==> config.mk <==
export PLATFORM = ihp-sg13g2
export DESIGN_NAME = mem_access_unit_flat
export DESIGN_NICKNAME = d
export VERILOG_FILES = /design/src/rtl/mem_access_pkg.sv /design/src/rtl/mem_access_unit_if.sv /design/src/rtl/stack_pointer.sv /design/src/rtl/mem_access_unit.sv /design/src/flat_wrapper.sv
export SDC_FILE = /design/constraint.sdc
export NUM_CORES = 1
export LEC_CHECK = 0
export BUFFER_PORTS_ARGS = -buffer_cell sg13g2_buf_4
export CORE_AREA = 20 20 124 167
export DETAILED_ROUTE_END_ITERATION = 8
export DIE_AREA = 0 0 144 187
export PLACE_DENSITY_LB_ADDON = 0.12
export SETUP_SLACK_MARGIN = 0.02
export SYNTH_ARGS = -nofsm -noshare
export SYNTH_HDL_FRONTEND = slang
export SYNTH_SLANG_ARGS = --single-unit
==> constraint.sdc <==
create_clock -name CLK -period 2.69 [get_ports CLK]
set_clock_uncertainty 0.1 [all_clocks]
set_input_delay 0.269 -clock CLK [delete_from_list [all_inputs] [get_ports CLK]]
set_output_delay 0.269 -clock CLK [all_outputs]
set_load 0.05 [all_outputs]
==> src/rtl/mem_access_pkg.sv <==
// Shared encodings and default geometry for the data-memory access front-end.
// Imported by the interface, the stack pointer and the access unit.
package mem_access_pkg;
   localparam int DEF_ADDR_W = 9;
   localparam int DEF_DATA_W = 16;
   localparam logic [DEF_ADDR_W-1:0] DEF_STACK_BASE  = 9'h1FF;
   localparam logic [DEF_ADDR_W-1:0] DEF_STACK_LIMIT = 9'h180;

   typedef enum logic [1:0] {
      OP_LOAD  = 2'b00,
      OP_STORE = 2'b01,
      OP_PUSH  = 2'b10,
      OP_POP   = 2'b11
   } op_e;

   typedef enum logic [2:0] {
      ST_IDLE,
      ST_WR,
      ST_RD,
      ST_RD_WAIT,
      ST_RESP
   } state_e;
endpackage

==> src/rtl/mem_access_unit_if.sv <==
// Request/response handshake plus the memory pins of the access unit.
// master = control unit and memory side, slave = mem_access_unit.
interface mem_access_unit_if
   import mem_access_pkg::*;
#(
   parameter int ADDR_W = DEF_ADDR_W,
   parameter int DATA_W = DEF_DATA_W
);
   logic              req_valid;
   logic              req_ready;
   logic [1:0]        op;
   logic [ADDR_W-1:0] addr;
   logic [DATA_W-1:0] wdata;
   logic              rsp_valid;
   logic [DATA_W-1:0] rdata;
   logic              err;
   logic [ADDR_W-1:0] sp;
   logic              mem_en;
   logic [ADDR_W-1:0] mem_addr;
   logic [DATA_W-1:0] mem_wdata;
   logic [DATA_W-1:0] mem_rdata;

   modport master (
      output req_valid, op, addr, wdata, mem_rdata,
      input  req_ready, rsp_valid, rdata, err, sp, mem_en, mem_addr, mem_wdata
   );

   modport slave (
      input  req_valid, op, addr, wdata, mem_rdata,
      output req_ready, rsp_valid, rdata, err, sp, mem_en, mem_addr, mem_wdata
   );
endinterface

==> src/rtl/stack_pointer.sv <==
// Downward-growing stack pointer; sp is the next free slot, sp_inc the top entry.
// Updates one cycle after a push/pop strobe; full/empty flag illegal push/pop.
module stack_pointer
   import mem_access_pkg::*;
#(
   parameter int                ADDR_W      = DEF_ADDR_W,
   parameter logic [ADDR_W-1:0] STACK_BASE  = DEF_STACK_BASE,
   parameter logic [ADDR_W-1:0] STACK_LIMIT = DEF_STACK_LIMIT
) (
   input  logic              CLK,
   input  logic              RST,
   input  logic              push,
   input  logic              pop,
   output logic [ADDR_W-1:0] sp,
   output logic [ADDR_W-1:0] sp_inc,
   output logic              full,
   output logic              empty
);
   always_ff @(posedge CLK) begin
      if (RST) begin
         sp <= STACK_BASE;
      end else if (push) begin
         sp <= sp - ADDR_W'(1);
      end else if (pop) begin
         sp <= sp + ADDR_W'(1);
      end
   end

   assign sp_inc = sp + ADDR_W'(1);
   // Full once sp has dropped below the lowest slot, i.e. all slots are used.
   assign full   = (sp < STACK_LIMIT);
   assign empty  = (sp == STACK_BASE);
endmodule

==> src/rtl/mem_access_unit.sv <==
// Single-outstanding LOAD/STORE/PUSH/POP front-end for the 512x16 data memory.
// Response 2 cycles after accept for writes, 3 for reads, 1 for stack errors; req_ready only in IDLE.
module mem_access_unit
   import mem_access_pkg::*;
#(
   parameter int                ADDR_W      = DEF_ADDR_W,
   parameter int                DATA_W      = DEF_DATA_W,
   parameter logic [ADDR_W-1:0] STACK_BASE  = DEF_STACK_BASE,
   parameter logic [ADDR_W-1:0] STACK_LIMIT = DEF_STACK_LIMIT
) (
   input  logic             CLK,
   input  logic             RST,
   mem_access_unit_if.slave bus
);
   state_e            state, state_nxt;
   op_e               op_q;
   logic [ADDR_W-1:0] eaddr_q, eaddr_nxt;
   logic [DATA_W-1:0] wdata_q;
   logic [DATA_W-1:0] rdata_q;
   logic              err_q;
   logic              req_err;
   logic              accept;
   logic [ADDR_W-1:0] sp, sp_inc;
   logic              full, empty;
   logic              push, pop;

   stack_pointer #(
      .ADDR_W      (ADDR_W),
      .STACK_BASE  (STACK_BASE),
      .STACK_LIMIT (STACK_LIMIT)
   ) u_stack_pointer (
      .CLK    (CLK),
      .RST    (RST),
      .push   (push),
      .pop    (pop),
      .sp     (sp),
      .sp_inc (sp_inc),
      .full   (full),
      .empty  (empty)
   );

   assign accept = (state == ST_IDLE) && bus.req_valid;
   assign push   = (state == ST_WR) && (op_q == OP_PUSH);
   assign pop    = (state == ST_RD_WAIT) && (op_q == OP_POP);

   always_comb begin
      eaddr_nxt = bus.addr;
      req_err   = 1'b0;
      case (op_e'(bus.op))
         OP_PUSH: begin
            eaddr_nxt = sp;
            req_err   = full;
         end
         OP_POP: begin
            eaddr_nxt = sp_inc;
            req_err   = empty;
         end
         default: ;
      endcase
   end

   always_ff @(posedge CLK) begin
      if (RST) begin
         state   <= ST_IDLE;
         op_q    <= OP_LOAD;
         eaddr_q <= '0;
         wdata_q <= '0;
         rdata_q <= '0;
         err_q   <= 1'b0;
      end else begin
         state <= state_nxt;
         if (accept) begin
            op_q    <= op_e'(bus.op);
            eaddr_q <= eaddr_nxt;
            wdata_q <= bus.wdata;
            err_q   <= req_err;
         end
         if (state == ST_RD_WAIT) begin
            rdata_q <= bus.mem_rdata;
         end
         if (state == ST_RESP) begin
            err_q <= 1'b0;
         end
      end
   end

   always_comb begin
      state_nxt     = state;
      bus.req_ready = 1'b0;
      bus.rsp_valid = 1'b0;
      bus.err       = 1'b0;
      bus.mem_en    = 1'b0;
      bus.mem_addr  = '0;
      bus.mem_wdata = '0;
      bus.rdata     = rdata_q;
      bus.sp        = sp;
      case (state)
         ST_IDLE: begin
            bus.req_ready = 1'b1;
            if (bus.req_valid) begin
               if (req_err) begin
                  state_nxt = ST_RESP;
               end else if (op_e'(bus.op) == OP_STORE || op_e'(bus.op) == OP_PUSH) begin
                  state_nxt = ST_WR;
               end else begin
                  state_nxt = ST_RD;
               end
            end
         end
         ST_WR: begin
            bus.mem_en    = 1'b1;
            bus.mem_addr  = eaddr_q;
            bus.mem_wdata = wdata_q;
            state_nxt     = ST_RESP;
         end
         ST_RD: begin
            bus.mem_addr = eaddr_q;
            state_nxt    = ST_RD_WAIT;
         end
         ST_RD_WAIT: begin
            bus.mem_addr = eaddr_q;
            state_nxt    = ST_RESP;
         end
         ST_RESP: begin
            bus.rsp_valid = 1'b1;
            bus.err       = err_q;
            state_nxt     = ST_IDLE;
         end
         default: state_nxt = ST_IDLE;
      endcase
   end
endmodule
==> src/flat_wrapper.sv <==
// flat-port wrapper written by rule: the top's interface ports become plain ports
module mem_access_unit_flat import mem_access_pkg::*;
#(
   parameter int                ADDR_W      = DEF_ADDR_W,
   parameter int                DATA_W      = DEF_DATA_W,
   parameter logic [ADDR_W-1:0] STACK_BASE  = DEF_STACK_BASE,
   parameter logic [ADDR_W-1:0] STACK_LIMIT = DEF_STACK_LIMIT
)
  (CLK, RST, bus_req_valid, bus_op, bus_addr, bus_wdata, bus_mem_rdata, bus_req_ready, bus_rsp_valid, bus_rdata, bus_err, bus_sp, bus_mem_en, bus_mem_addr, bus_mem_wdata);
  mem_access_unit_if #(.ADDR_W(ADDR_W), .DATA_W(DATA_W)) bus_i ();
  input  logic CLK;
  input  logic RST;
  input wire logic [$bits(bus_i.req_valid)-1:0] bus_req_valid;
  input wire logic [$bits(bus_i.op)-1:0] bus_op;
  input wire logic [$bits(bus_i.addr)-1:0] bus_addr;
  input wire logic [$bits(bus_i.wdata)-1:0] bus_wdata;
  input wire logic [$bits(bus_i.mem_rdata)-1:0] bus_mem_rdata;
  output wire logic [$bits(bus_i.req_ready)-1:0] bus_req_ready;
  output wire logic [$bits(bus_i.rsp_valid)-1:0] bus_rsp_valid;
  output wire logic [$bits(bus_i.rdata)-1:0] bus_rdata;
  output wire logic [$bits(bus_i.err)-1:0] bus_err;
  output wire logic [$bits(bus_i.sp)-1:0] bus_sp;
  output wire logic [$bits(bus_i.mem_en)-1:0] bus_mem_en;
  output wire logic [$bits(bus_i.mem_addr)-1:0] bus_mem_addr;
  output wire logic [$bits(bus_i.mem_wdata)-1:0] bus_mem_wdata;
  assign bus_i.req_valid = bus_req_valid;
  assign bus_i.op = bus_op;
  assign bus_i.addr = bus_addr;
  assign bus_i.wdata = bus_wdata;
  assign bus_i.mem_rdata = bus_mem_rdata;
  assign bus_req_ready = bus_i.req_ready;
  assign bus_rsp_valid = bus_i.rsp_valid;
  assign bus_rdata = bus_i.rdata;
  assign bus_err = bus_i.err;
  assign bus_sp = bus_i.sp;
  assign bus_mem_en = bus_i.mem_en;
  assign bus_mem_addr = bus_i.mem_addr;
  assign bus_mem_wdata = bus_i.mem_wdata;
  mem_access_unit #(.ADDR_W(ADDR_W), .DATA_W(DATA_W), .STACK_BASE(STACK_BASE), .STACK_LIMIT(STACK_LIMIT)) u_core (.CLK(CLK), .RST(RST), .bus(bus_i));
endmodule
==> impl.org, run 1 <==
** Routing
- In the routed design, unresolved DRC markers number 0.
- Summed over all layers, the routed wires come to 12400 um.
- Before antenna repair, the detailed router went through 5 iterations.
- Dividing the detail-routed via count by the number of cells gives 5.30.
- Number of DRC violations after detailed-routing iteration 0 :: 113
- Dividing the detail-routed wire length by the instance count gives 22.5 um.
- Vias :: 2921
- Once detail routing completed, the nets flagged for antenna violations numbered 0.

** Setup path
- Endpoint arrival time on the critical path :: 1290 ps
- Slowest cell on crit path :: sg13g2_dfrbpq_1
- Endpoint required time on the critical path :: 2320 ps
- Maximum fanout count along the critical path :: 8
- In this design, the largest share of critical-path delay is due to buffers and inverters.
- In this design, the stage delay of the slowest critical-path cell is 250 ps.
- Startpoint type of the worst setup path :: register
- Measured in cells, the most critical reg-to-reg path has a length of 8.
- CP bufs+invs :: 3
- The critical path goes through nand2b_1 -> nor2_1 -> buf_1 -> buf_1 -> and2_1 -> buf_4.
- Worst setup path class :: register to output port
- The worst setup path is captured at an output port.
- Worst path depth :: 6
- Most repeated library cell on the critical path :: sg13g2_buf_1

** Pwr
- VDD sags by at most 4.64 mV.
- For this design the static power due to leakage is 483 nW.
- Power per cell area :: 230 nW/um^2
- The internal power of the cells totals 0.00147 W.
- Clock power share :: 0.246
- For this design the total switching power over the nets is 0.000306 W.
- Of the total power, the share spent switching nets is 0.172.
- Sequential power share :: 0.653
- Of the total power, combinational logic draws 0.101.

** Flow run
- Across the run, the number of max-cap violations was 0.

** Clocking
- TritonCTS clock tree :: done
- Root cell of the clock tree :: sg13g2_buf_8
- The number of gates resized after CTS was 0.
- The clock reaches the later pin of the worst-skew pair after 180 ps.
- The H-tree was split into 3 levels.
- Post-CTS timing repair inserted 0 buffers for setup.
- Buffers inserted during clock tree synthesis total 9.
- Hold Buf Count CTS :: 0
- In this run the deepest clock path goes through 2 buffers.
- The clock net in this run drives a total of 56 sinks.
- After clock tree synthesis, the clock-pin slew on the worst setup and hold paths is 30 ps.

** Synth
- The synthesized netlist occupies a cell area of 5690 sq um.
- Proportion of synthesized chip area in sequential cells :: 0.482
- Gate count of the mapped netlist :: 380
- Warnings, synthesis :: 1
- Averaged over all synthesized cells, the footprint is 15.0 sq um.
- Main flop type after synthesis :: sg13g2_dfrbpq_1
- Number of flip-flops and latches in the synthesized netlist :: 56
- Count of unique library cells instantiated by Yosys :: 31

** GRT
- For this run, the total global-route usage over all layers was measured as 0.0663.
- First-pass GRT wire length :: 20000 um
- Overflow left after global routing :: 0
- Via count of the first global-routing pass :: 3106
- Entering global routing, the biggest net connects 9 pins.
- The number of antenna violations at the first check in global routing came to 0.

** Finish
- Antenna diode count :: 0
- In the final layout, the share of cells above drive strength 1 is 0.203.
- Layout Area Growth over Synthesis :: 36.1%
- At the end of the flow, the number of nets in the layout was 599.

** STA
- For the pin with the worst max-slew slack, the measured transition is 366 ps.
- Final worst path period share :: 0.615
- The count of pins over their slew limit is 0.
- The final number of hold-violating endpoints came to 0.
- The worst path meets setup with 1040 ps of slack.
- Setup violations remaining at the end of the flow were counted as 0.
- Timing would allow up to 604 MHz.
- Pins over their fanout limit :: 0
- Worst slew slack as a fraction of its limit :: 0.854
- Final critical delay including setup and external delays :: 1650 ps
- Sum Neg Setup Slack :: 0 ps
- Setup repair after global routing left no endpoint under its margin.

** Floorplanning
- During tapcell insertion the tool placed 0 well taps.
- The initial utilization of the core area, before any placement, comes to 0.382.
- Area of the core :: 14900 sq um
- Count of pins on the block boundary :: 100
- Vertical die dimension :: 187 um
- After floorplanning, the core was divided into 38 placement rows.
- Total die area :: 26900 sq um
- Horiz. Die Dim :: 144 um

** Place
- Gp weighted congestion :: 0.531
- Summed over all nets, the half-perimeter wirelength after detailed placement is 10300 um.
- Before CTS, the worst setup slack after placement is 1040 ps.
- During placement, the flow inserted port buffers numbering 99.

** Worst hold path
- In this run the worst hold path is classified as input pin to register.
- Number of cells on the worst hold path :: 3

** Outcome
- The run finished with clean final reports.
-- worst min-delay path: cells and delay by family --
kind | cells | cell delay, ps
AO/OA/AOI/OAI | 1 | 50
buffers and inverters | 1 | 60
AND/OR/NAND/NOR | 1 | 30
-- power groups by stage --
stage	clock, W	sequential, W	combinational, W
final	0.000438	0.00116	0.000180
after global routing	0.000487	0.00116	0.000200
after CTS	0.000459	0.00116	0.000181
after detailed placement	0	0.00117	0.000180
after global placement	0	0.00117	0.000178
after floorplan	0	0.00117	0.000110
-- cells in the mapped netlist (all sizes together) (9+ instances only) --
cell type,number,area (sq um)
a21oi,46,417
and2,29,263
buf,25,238
dfrbpq,56,2740
inv,12,67.1
nand2,89,650
nand3,9,81.6
nor2,17,131
nor3,13,118
o21ai,16,145
-- placed cells by master, fill, tap and decap left out, types with 3 or more instances in the layout --
cell / count
sg13g2_nor4_1: 5
sg13g2_buf_1: 33
sg13g2_nor2_1: 15
sg13g2_a221oi_1: 4
sg13g2_and2_1: 29
sg13g2_nand2b_1: 3
sg13g2_a22oi_1: 8
sg13g2_buf_4: 99
sg13g2_inv_1: 11
sg13g2_xnor2_1: 8
sg13g2_dfrbpq_1: 56
sg13g2_nand3_1: 9
sg13g2_a21oi_1: 46
sg13g2_nor3_1: 13
sg13g2_buf_8: 9
sg13g2_nand2_1: 88
sg13g2_and3_1: 4
sg13g2_or2_1: 8
sg13g2_nand4_1: 6
sg13g2_nor2b_1: 6
sg13g2_mux2_1: 8
sg13g2_o21ai_1: 16
sg13g2_tiehi: 56
-- final cells by class --
type                       count  area, sq um
clock buffer                   9          212
inverter                      12         67.1
tie                           56          406
sequential                    56         2740
timing repair buffer         132         1680
multi-input combinational    286         2630
fill                         917         7160
-- stage by stage --
stage / power [W] / std cells / hold slack (ps) / utilization / cell area, sq um
3_3_place_gp: 0.00135 / 542 / 182 / 0.505 / 7520
3_5_place_dp: 0.00135 / 542 / 183 / 0.505 / 7520
5_1_grt: 0.00185 / 551 / 141 / 0.519 / 7740
6_report: 0.00178 / 551 / 158 / 0.519 / 7740
2_1_floorplan: 0.00128 / 435 / 165 / - / 6090
4_1_cts: 0.00180 / 551 / 139 / 0.519 / 7740
-- routing by layer --
layer	vias up	routed length, um	GRT usage
Metal1	1610	-	-
Metal2	1273	6890	0.180
Metal3	38	5320	0.0968
Metal4	0	180	0.000714
Metal5	-	0	0
-- kinds of logic (layout without fill, tap and decap cells) --
family                 Yosys count  after routing  share of synthesized area
AND/OR/NAND/NOR                195            195                      0.290
buffers and inverters           37            153                     0.0536
flip-flops                      56             56                      0.482
multiplexers                     8              8                     0.0255
XOR/XNOR                         8              8                     0.0204
other                            1             56                    0.00128
AO/OA/AOI/OAI                   75             75                      0.127
-- path summary, 6_finish.rpt --
check / startpoint / end / slack, ps
worst max register to register: u_core.state[1] / u_core.wdata_q[2] / 1060
worst min register to register: u_core.eaddr_q[1] / u_core.eaddr_q[1] / 190
worst max-delay path: u_core.state[0] / bus_mem_wdata[1] / 1040
worst min-delay path: bus_mem_rdata[1] / u_core.bus.rdata[1] / 160
-- state kept, by name, summed over array words and instances (netlist names) --
register / flops
u_core.wdata_q: 16
u_core.u_stack_pointer.sp: 9
u_core.eaddr_q: 9
u_core.bus.rdata: 16
u_core.state: 3
u_core.op_q: 2
u_core.err_q: 1
Note: power is estimated with default switching activity, not from simulation.
==> run 2: changes to the inputs <==
==> constraint.sdc (replaced) <==
create_clock -name CLK -period 1.45 [get_ports CLK]
set_clock_uncertainty 0.1 [all_clocks]
set_input_delay 0.145 -clock CLK [delete_from_list [all_inputs] [get_ports CLK]]
set_output_delay 0.145 -clock CLK [all_outputs]
set_load 0.05 [all_outputs]
==> run 2 against run 1 <==
Compared with the run above:
- global-route usage grew 0.075 points
- first-iteration DRC count grew 49%
- sequential share of layout area shrank 0.39 points
- largest power group unchanged
- core utilization grew 0.61 points
- largest cell class unchanged
==> impl.org, run 2 (same netlist as run 1, synthesis figures left out) <==
** Outcome
- The run finished with clean final reports.

** Place
- Half-perimeter wire length after detailed placement :: 10500 um
- Gp weighted congestion :: 0.530
- Count of port buffers added during placement :: 99

** Clocking
- Root cell of the clock tree :: sg13g2_buf_8
- The H-tree was split into 3 levels.
- The clock net in this run drives a total of 56 sinks.
- Worst-Skew Late Latency :: 180 ps
- In this run the deepest clock path goes through 2 buffers.
- Clock-pin slew on the worst setup and hold paths :: 30 ps
- Counting the buffers created by CTS gives 9.
- Hold Buf Count CTS :: 0
- TritonCTS clock tree :: done

** STA
- Final-report setup violation count :: 0
- Setup repair after global routing left no endpoint under its margin.
- The worst pin sits at a relative slew slack of 0.893.
- For the finished layout, the period the worst path requires is 1310 ps.
- The final number of hold-violating endpoints is 0.
- The max-fanout violation count came to 0.
- Dividing the final minimum period by the clock period gives 0.904.
- At the pin with the least slew margin, the transition time is 269 ps.
- FMAX :: 763 MHz
- The count of pins over their slew limit is 0.
- Sum Neg Setup Slack :: 0 ps

** Setup path
- For this design, the slowest cell found on the critical path is sg13g2_dfrbpq_2.
- Data arrives at the worst endpoint at 1070 ps.
- STA classifies the critical path startpoint as a register.
- STA classifies the critical path endpoint as an output port.
- The signal on the critical path passes through buf_1 -> or2_1 -> and2_2 -> buf_2 -> and2_1 -> buf_4.
- Worst setup path class :: register to output port
- The critical path contains buffers and inverters numbering 3 combined.
- The worst register-to-register path has a setup slack of 190 ps.
- STA puts the critical path data required time at 1210 ps.
- On the critical path the largest part of the delay comes from buffers and inverters.
- Maximum fanout count along the critical path :: 7
- Slowest Stage Delay on Critical Path :: 220 ps

** Floorplanning
- Vertical die dimension :: 187 um
- After floorplanning, the core was divided into 38 placement rows.
- After floorplanning, the core was sized to cover 14900 sq um.
- The flow inserted 0 tap cells.
- The initial utilization of the core area, before any placement, comes to 0.382.
- Total die area :: 26900 sq um
- Count of pins on the block boundary :: 100
- In this run the horizontal extent of the chip is 144 um.

** Pwr
- Power share of the combinational group :: 0.105
- Summing internal, switching and leakage power gives 0.00331 W.
- In this run the static leakage power is 479 nW.
- The worst-case IR drop observed on VDD is 7.37 mV.
- In this run the power density over the cells is 423 nW/um^2.
- Of the total power, registers draw 0.652.
- Clock power share :: 0.243
- Internal :: 0.00275 W
- Net switching fraction of the power :: 0.170
- In this run the power spent charging and discharging nets is 0.000562 W.

** Finish
- Total number of nets in the final design :: 608
- In the final layout, the share of cells above drive strength 1 is 0.218.
- Most frequent standard cell in the layout excluding fill and tap cells :: sg13g2_buf_4
- Filler Cells Inserted :: 910
- Antenna diode count :: 0
- The library cells used most frequently in the layout, excluding fill and tap cells, are sg13g2_buf_4, sg13g2_nand2_1, sg13g2_tiehi.
- Layout Area Growth over Synthesis :: 37.7%

** Flow run
- Max-Cap Viols :: 0

** Routing
- Before antenna repair, the detailed router went through 4 iterations.
- Sum of routed wire length over all layers :: 12700 um
- After detailed routing, the average wire length per cell comes to 22.6 um.
- Vias :: 2931
- DR vias/cell :: 5.23
- Number of antenna-violating nets in the routed design :: 0
- DRC violation count after routing :: 0
- Number of DRC violations after detailed-routing iteration 0 :: 168

** Worst hold path
- The tightest min-delay check is of the input pin to register type.

** GRT
- Overflow left after global routing :: 0
- The number of antenna violations at the first check in global routing came to 0.
- The first global-routing pass estimated 20200 um of wire.
- Entering global routing, the biggest net connects 9 pins.
- Via count of the first global-routing pass :: 3153
- Total global routing track utilization :: 0.0670
run 2: layout make-up:
cell class                      instances  area [sq um]  area share
Timing Repair Buffer                  141          1760       0.225
Inverter                               12          67.1     0.00858
Multi-Input combinational cell        286          2640       0.337
Tie cell                               56           406      0.0519
Sequential cell                        56          2750       0.351
Clock buffer                            9           212      0.0271
run 2: stage by stage:
| step | instance area (sq um) | hold slack [ps] | setup slack, ps | util | instances |
|---|---|---|---|---|---|
| floorplan | 6090 | 151 | 142 | - | 435 |
| global placement | 7590 | 176 | 196 | 0.510 | 549 |
| detailed placement | 7590 | 183 | 186 | 0.510 | 549 |
| CTS | 7810 | 18.3 | 31.1 | 0.524 | 558 |
| global route | 7830 | 17.5 | 22.6 | 0.526 | 560 |
| finish | 7830 | 34.1 | 139 | 0.526 | 560 |
run 2: worst paths after layout:
path	end	cells after the start	start
max	bus_mem_addr[5]	6	u_core.state[1]
min	u_core.eaddr_q[5]	2	RST
max reg2reg	u_core.wdata_q[2]	6	u_core.state[0]
min reg2reg	u_core.eaddr_q[3]	2	u_core.eaddr_q[3]
run 2: per-layer routing:
layer | GRT usage | wire length, um | up-vias
Metal1 | - | - | 1633
Metal2 | 0.187 | 7270 | 1269
Metal3 | 0.0949 | 5230 | 29
Metal4 | 0 | 176 | 0
Metal5 | 0 | 0 | -
run 2: power groups by stage:
stage / logic, W / clock network, W / registers (W)
detailed placement: 0.000345 / 0 / 0.00218
floorplan: 0.000204 / 0 / 0.00217
finish: 0.000346 / 0.000805 / 0.00216
global route: 0.000387 / 0.000897 / 0.00216
global placement: 0.000343 / 0 / 0.00217
CTS: 0.000347 / 0.000844 / 0.00216
run 2: repair_timing:
item | CTS | global route
endpoints found under the setup margin | 5 | 17
setup buffers | 0 | 2
hold endpoints to repair | 0 | 0
resized for setup | 1 | 3
==> run 3: changes to the inputs <==
==> constraint.sdc (replaced) <==
create_clock -name CLK -period 1.4 [get_ports CLK]
set_clock_uncertainty 0.1 [all_clocks]
set_input_delay 0.14 -clock CLK [delete_from_list [all_inputs] [get_ports CLK]]
set_output_delay 0.14 -clock CLK [all_outputs]
set_load 0.05 [all_outputs]
==> run 3 against run 2 <==
Compared with the run above:
- final area increased by 0.83%
- sequential share of layout area decreased by 0.29 points
- worst hold slack got worse by 5.0 ps
- via count increased by 0.89%
- global-route usage increased by 0.16 points
- total power increased by 4.4%
- largest power group unchanged
- core utilization increased by 0.44 points
- critical endpoint is now bus_mem_wdata[10]
- largest cell class unchanged
- die area unchanged
- critical path depth decreased by 1
- first-iteration DRC count decreased by 11%
==> impl.org, run 3 (same netlist as run 1, synthesis figures left out) <==
** Outcome
- The flow ran to the end, and the final reports show no timing, DRC or antenna violations.

** Pwr
- Power per cell area :: 437 nW/um^2
- IR analysis of the VDD net gives a maximum drop of 5.26 mV.
- The analysis attributes to cell leakage a power of 472 nW.

** Finish
- Antenna diode count :: 0
- The library cell used most frequently in the layout, excluding fill and tap cells, is sg13g2_buf_4.
- Layout Cells excl Fill :: 567
- From synthesis to final layout, the design area changed by 38.8%.
- Total number of nets in the final design :: 615
- In the final layout, the share of cells above drive strength 1 is 0.215.
- In the layout the commonest cells are sg13g2_buf_4, sg13g2_nand2_1, sg13g2_tiehi.
- The layout has 913 filler cells.

** Routing
- First-pass iteration count of the detailed router :: 4
- Metal4 Wirelength :: 151 um
- Vias :: 2957
- DRC violation count after routing :: 0
- Number of antenna-violating nets in the routed design :: 0
- The final layout contains routed wiring with a total length of 13000 um.
- Average detailed-routed wire length per instance :: 22.9 um
- Number of DRC violations after detailed-routing iteration 0 :: 150
- Wire length on Metal2 :: 7540 um
- In the routed layout, each cell is associated on average with a via count of 5.22.
- The routed design uses 5300 um of Metal3 wire.

** STA
- Final-report setup violation count :: 0
- Pins over their fanout limit :: 0
- Final critical delay including setup and external delays :: 1270 ps
- After routing, the total negative slack on setup checks comes to 0 ps.
- Unrepaired setup endpoints after global routing :: no
- Final worst path period share :: 0.906
- For the pin with the worst max-slew slack, the measured transition is 237 ps.
- Crit path setup slack, layout :: 131 ps
- The final number of hold-violating endpoints came to 0.
- Worst slew slack as a fraction of its limit :: 0.905
- Total count of max-transition violations in the final report :: 0
- FMAX :: 788 MHz

** Setup path
- The setup path with the least slack is of type register to output port.
- The number of buffers and inverters on the critical path is 2.
- The worst setup path is captured at an output port.
- Cell family with most CP delay :: simple AND/OR/NAND/NOR gates
- Worst Reg-to-Reg Cells :: 5
- Endpoint required time on the critical path :: 1160 ps
- Worst reg2reg startpoint :: u_core.u_stack_pointer.sp[0]
- Endpoint arrival time on the critical path :: 1030 ps
- The signal on the critical path passes through nand2b_1 -> nor2_2 -> buf_2 -> and2_1 -> buf_4.
- The slowest stage of the critical path is the sg13g2_dfrbpq_1 cell.
- Worst setup slack for register-to-register paths :: 130 ps
- Along the worst path, the maximum fanout reaches 7.
- Slowest Stage Delay on Critical Path :: 220 ps
- The worst setup path is launched from a register.
- Reg-to-reg endpoint :: u_core.u_stack_pointer.sp[5]

** Clocking
- Buffers inserted to repair hold after CTS numbered 0.
- Worst-Skew Late Latency :: 180 ps
- H-tree levels :: 3
- Clock sinks :: 56
- TritonCTS clock tree :: done
- Clock-pin slew on the worst setup and hold paths :: 30 ps
- Counting the buffers created by CTS gives 9.
- No sink is reached through more buffers than the 2 on the longest clock path.
- Root cell of the clock tree :: sg13g2_buf_8

** Worst hold path
- Min-Delay Startpoint :: RST
- Worst Hold Path EP :: u_core.eaddr_q[5]
- Hold WC Path Type :: input pin to register
- The worst hold path was traced through 2 stages.

** Floorplanning
- For this configuration, the core starts out at a cell density of 0.382.
- In this run the count of I/O pins placed on the die edge is 100.
- Tap insertion was completed with 0 tapcells.
- Horiz. Die Dim :: 144 um
- Site Rows :: 38
- Vertical die dimension :: 187 um
- Area of the core :: 14900 sq um
- Total die area :: 26900 sq um

** Flow run
- The tool flagged a number of max-cap violations equal to 0.

** GRT
- The via count of the first global-routing pass is 3094.
- Overflow left after global routing :: 0
- Number of antenna violations at the first check in global routing :: 0
- Total global routing track utilization :: 0.0686
- Largest net degree at the start of global routing :: 9
- The first global-routing pass estimated 20600 um of wire.

** Place
- Count of port buffers added during placement :: 99
- Counting tap cells, the placed design contains a total of 552 instances.
- Gp weighted congestion :: 0.534
- Detailed placement finished with a half-perimeter wire length of 10800 um.
- Worst slack at placement :: 129 ps
[run 3: changes by cell type in the layout (fill, tap and decap cells not counted)]
cell and delta:
sg13g2_and2_1 +1, sg13g2_buf_8 +1, sg13g2_and2_2 -1, sg13g2_buf_1 +6
[run 3: worst max path at each step]
stage / start / end / cells past startpoint
global route: u_core.state[1] / u_core.wdata_q[5] / 7
CTS: u_core.state[1] / bus_mem_addr[5] / 5
finish: u_core.state[2] / bus_mem_wdata[10] / 5
global placement: u_core.state[0] / u_core.wdata_q[0] / 7
floorplan: u_core.state[2] / bus_mem_wdata[10] / 4
detailed placement: u_core.state[0] / u_core.wdata_q[4] / 7
[run 3: final cells by class]
| class | instances | area (sq um) | area share |
|---|---|---|---|
| clock buffer | 9 | 212 | 0.0269 |
| inverter | 12 | 67.1 | 0.00851 |
| multi-input combinational | 286 | 2630 | 0.334 |
| sequential | 56 | 2750 | 0.348 |
| tie | 56 | 406 | 0.0515 |
| timing repair buffer | 148 | 1830 | 0.231 |
[run 3: repair_timing]
action,in CTS,in global routing
gates cloned,0,0
setup buffers,0,6
resized for setup,1,4
endpoints found under the setup margin,14,14
pin swaps,0,3
[run 3: power breakdown]
part           total (W)  switching (W)  internal [W]
combinational   0.000370       0.000201      0.000168
sequential       0.00223      0.0000242       0.00221
clock           0.000849       0.000375      0.000473
[run 3: stage by stage]
stage | instance area (sq um) | hold WS (ps) | power (W) | util
finish | 7890 | 29.1 | 0.00345 | 0.530
CTS | 7840 | 19.9 | 0.00348 | 0.527
floorplan | 6090 | 146 | 0.00246 | -
global placement | 7630 | 178 | 0.00261 | 0.512
detailed placement | 7630 | 180 | 0.00262 | 0.512
global route | 7890 | 14.3 | 0.00359 | 0.530
[run 3: worst register-to-register path, stage by stage, from the launching register on]
cell and delay (ps):
sg13g2_dfrbpq_1 250, sg13g2_buf_1 200, sg13g2_and4_1 230, sg13g2_and2_1 110, sg13g2_a22oi_1 80, sg13g2_mux2_1 170
[run 3: per-layer routing]
layer | share of wire | track usage | up-vias
Metal1 | - | - | 1647
Metal2 | 0.58 | 0.195 | 1276
Metal5 | 0 | 0 | -
Metal3 | 0.41 | 0.0944 | 34
Metal4 | 0.012 | 0 | 0
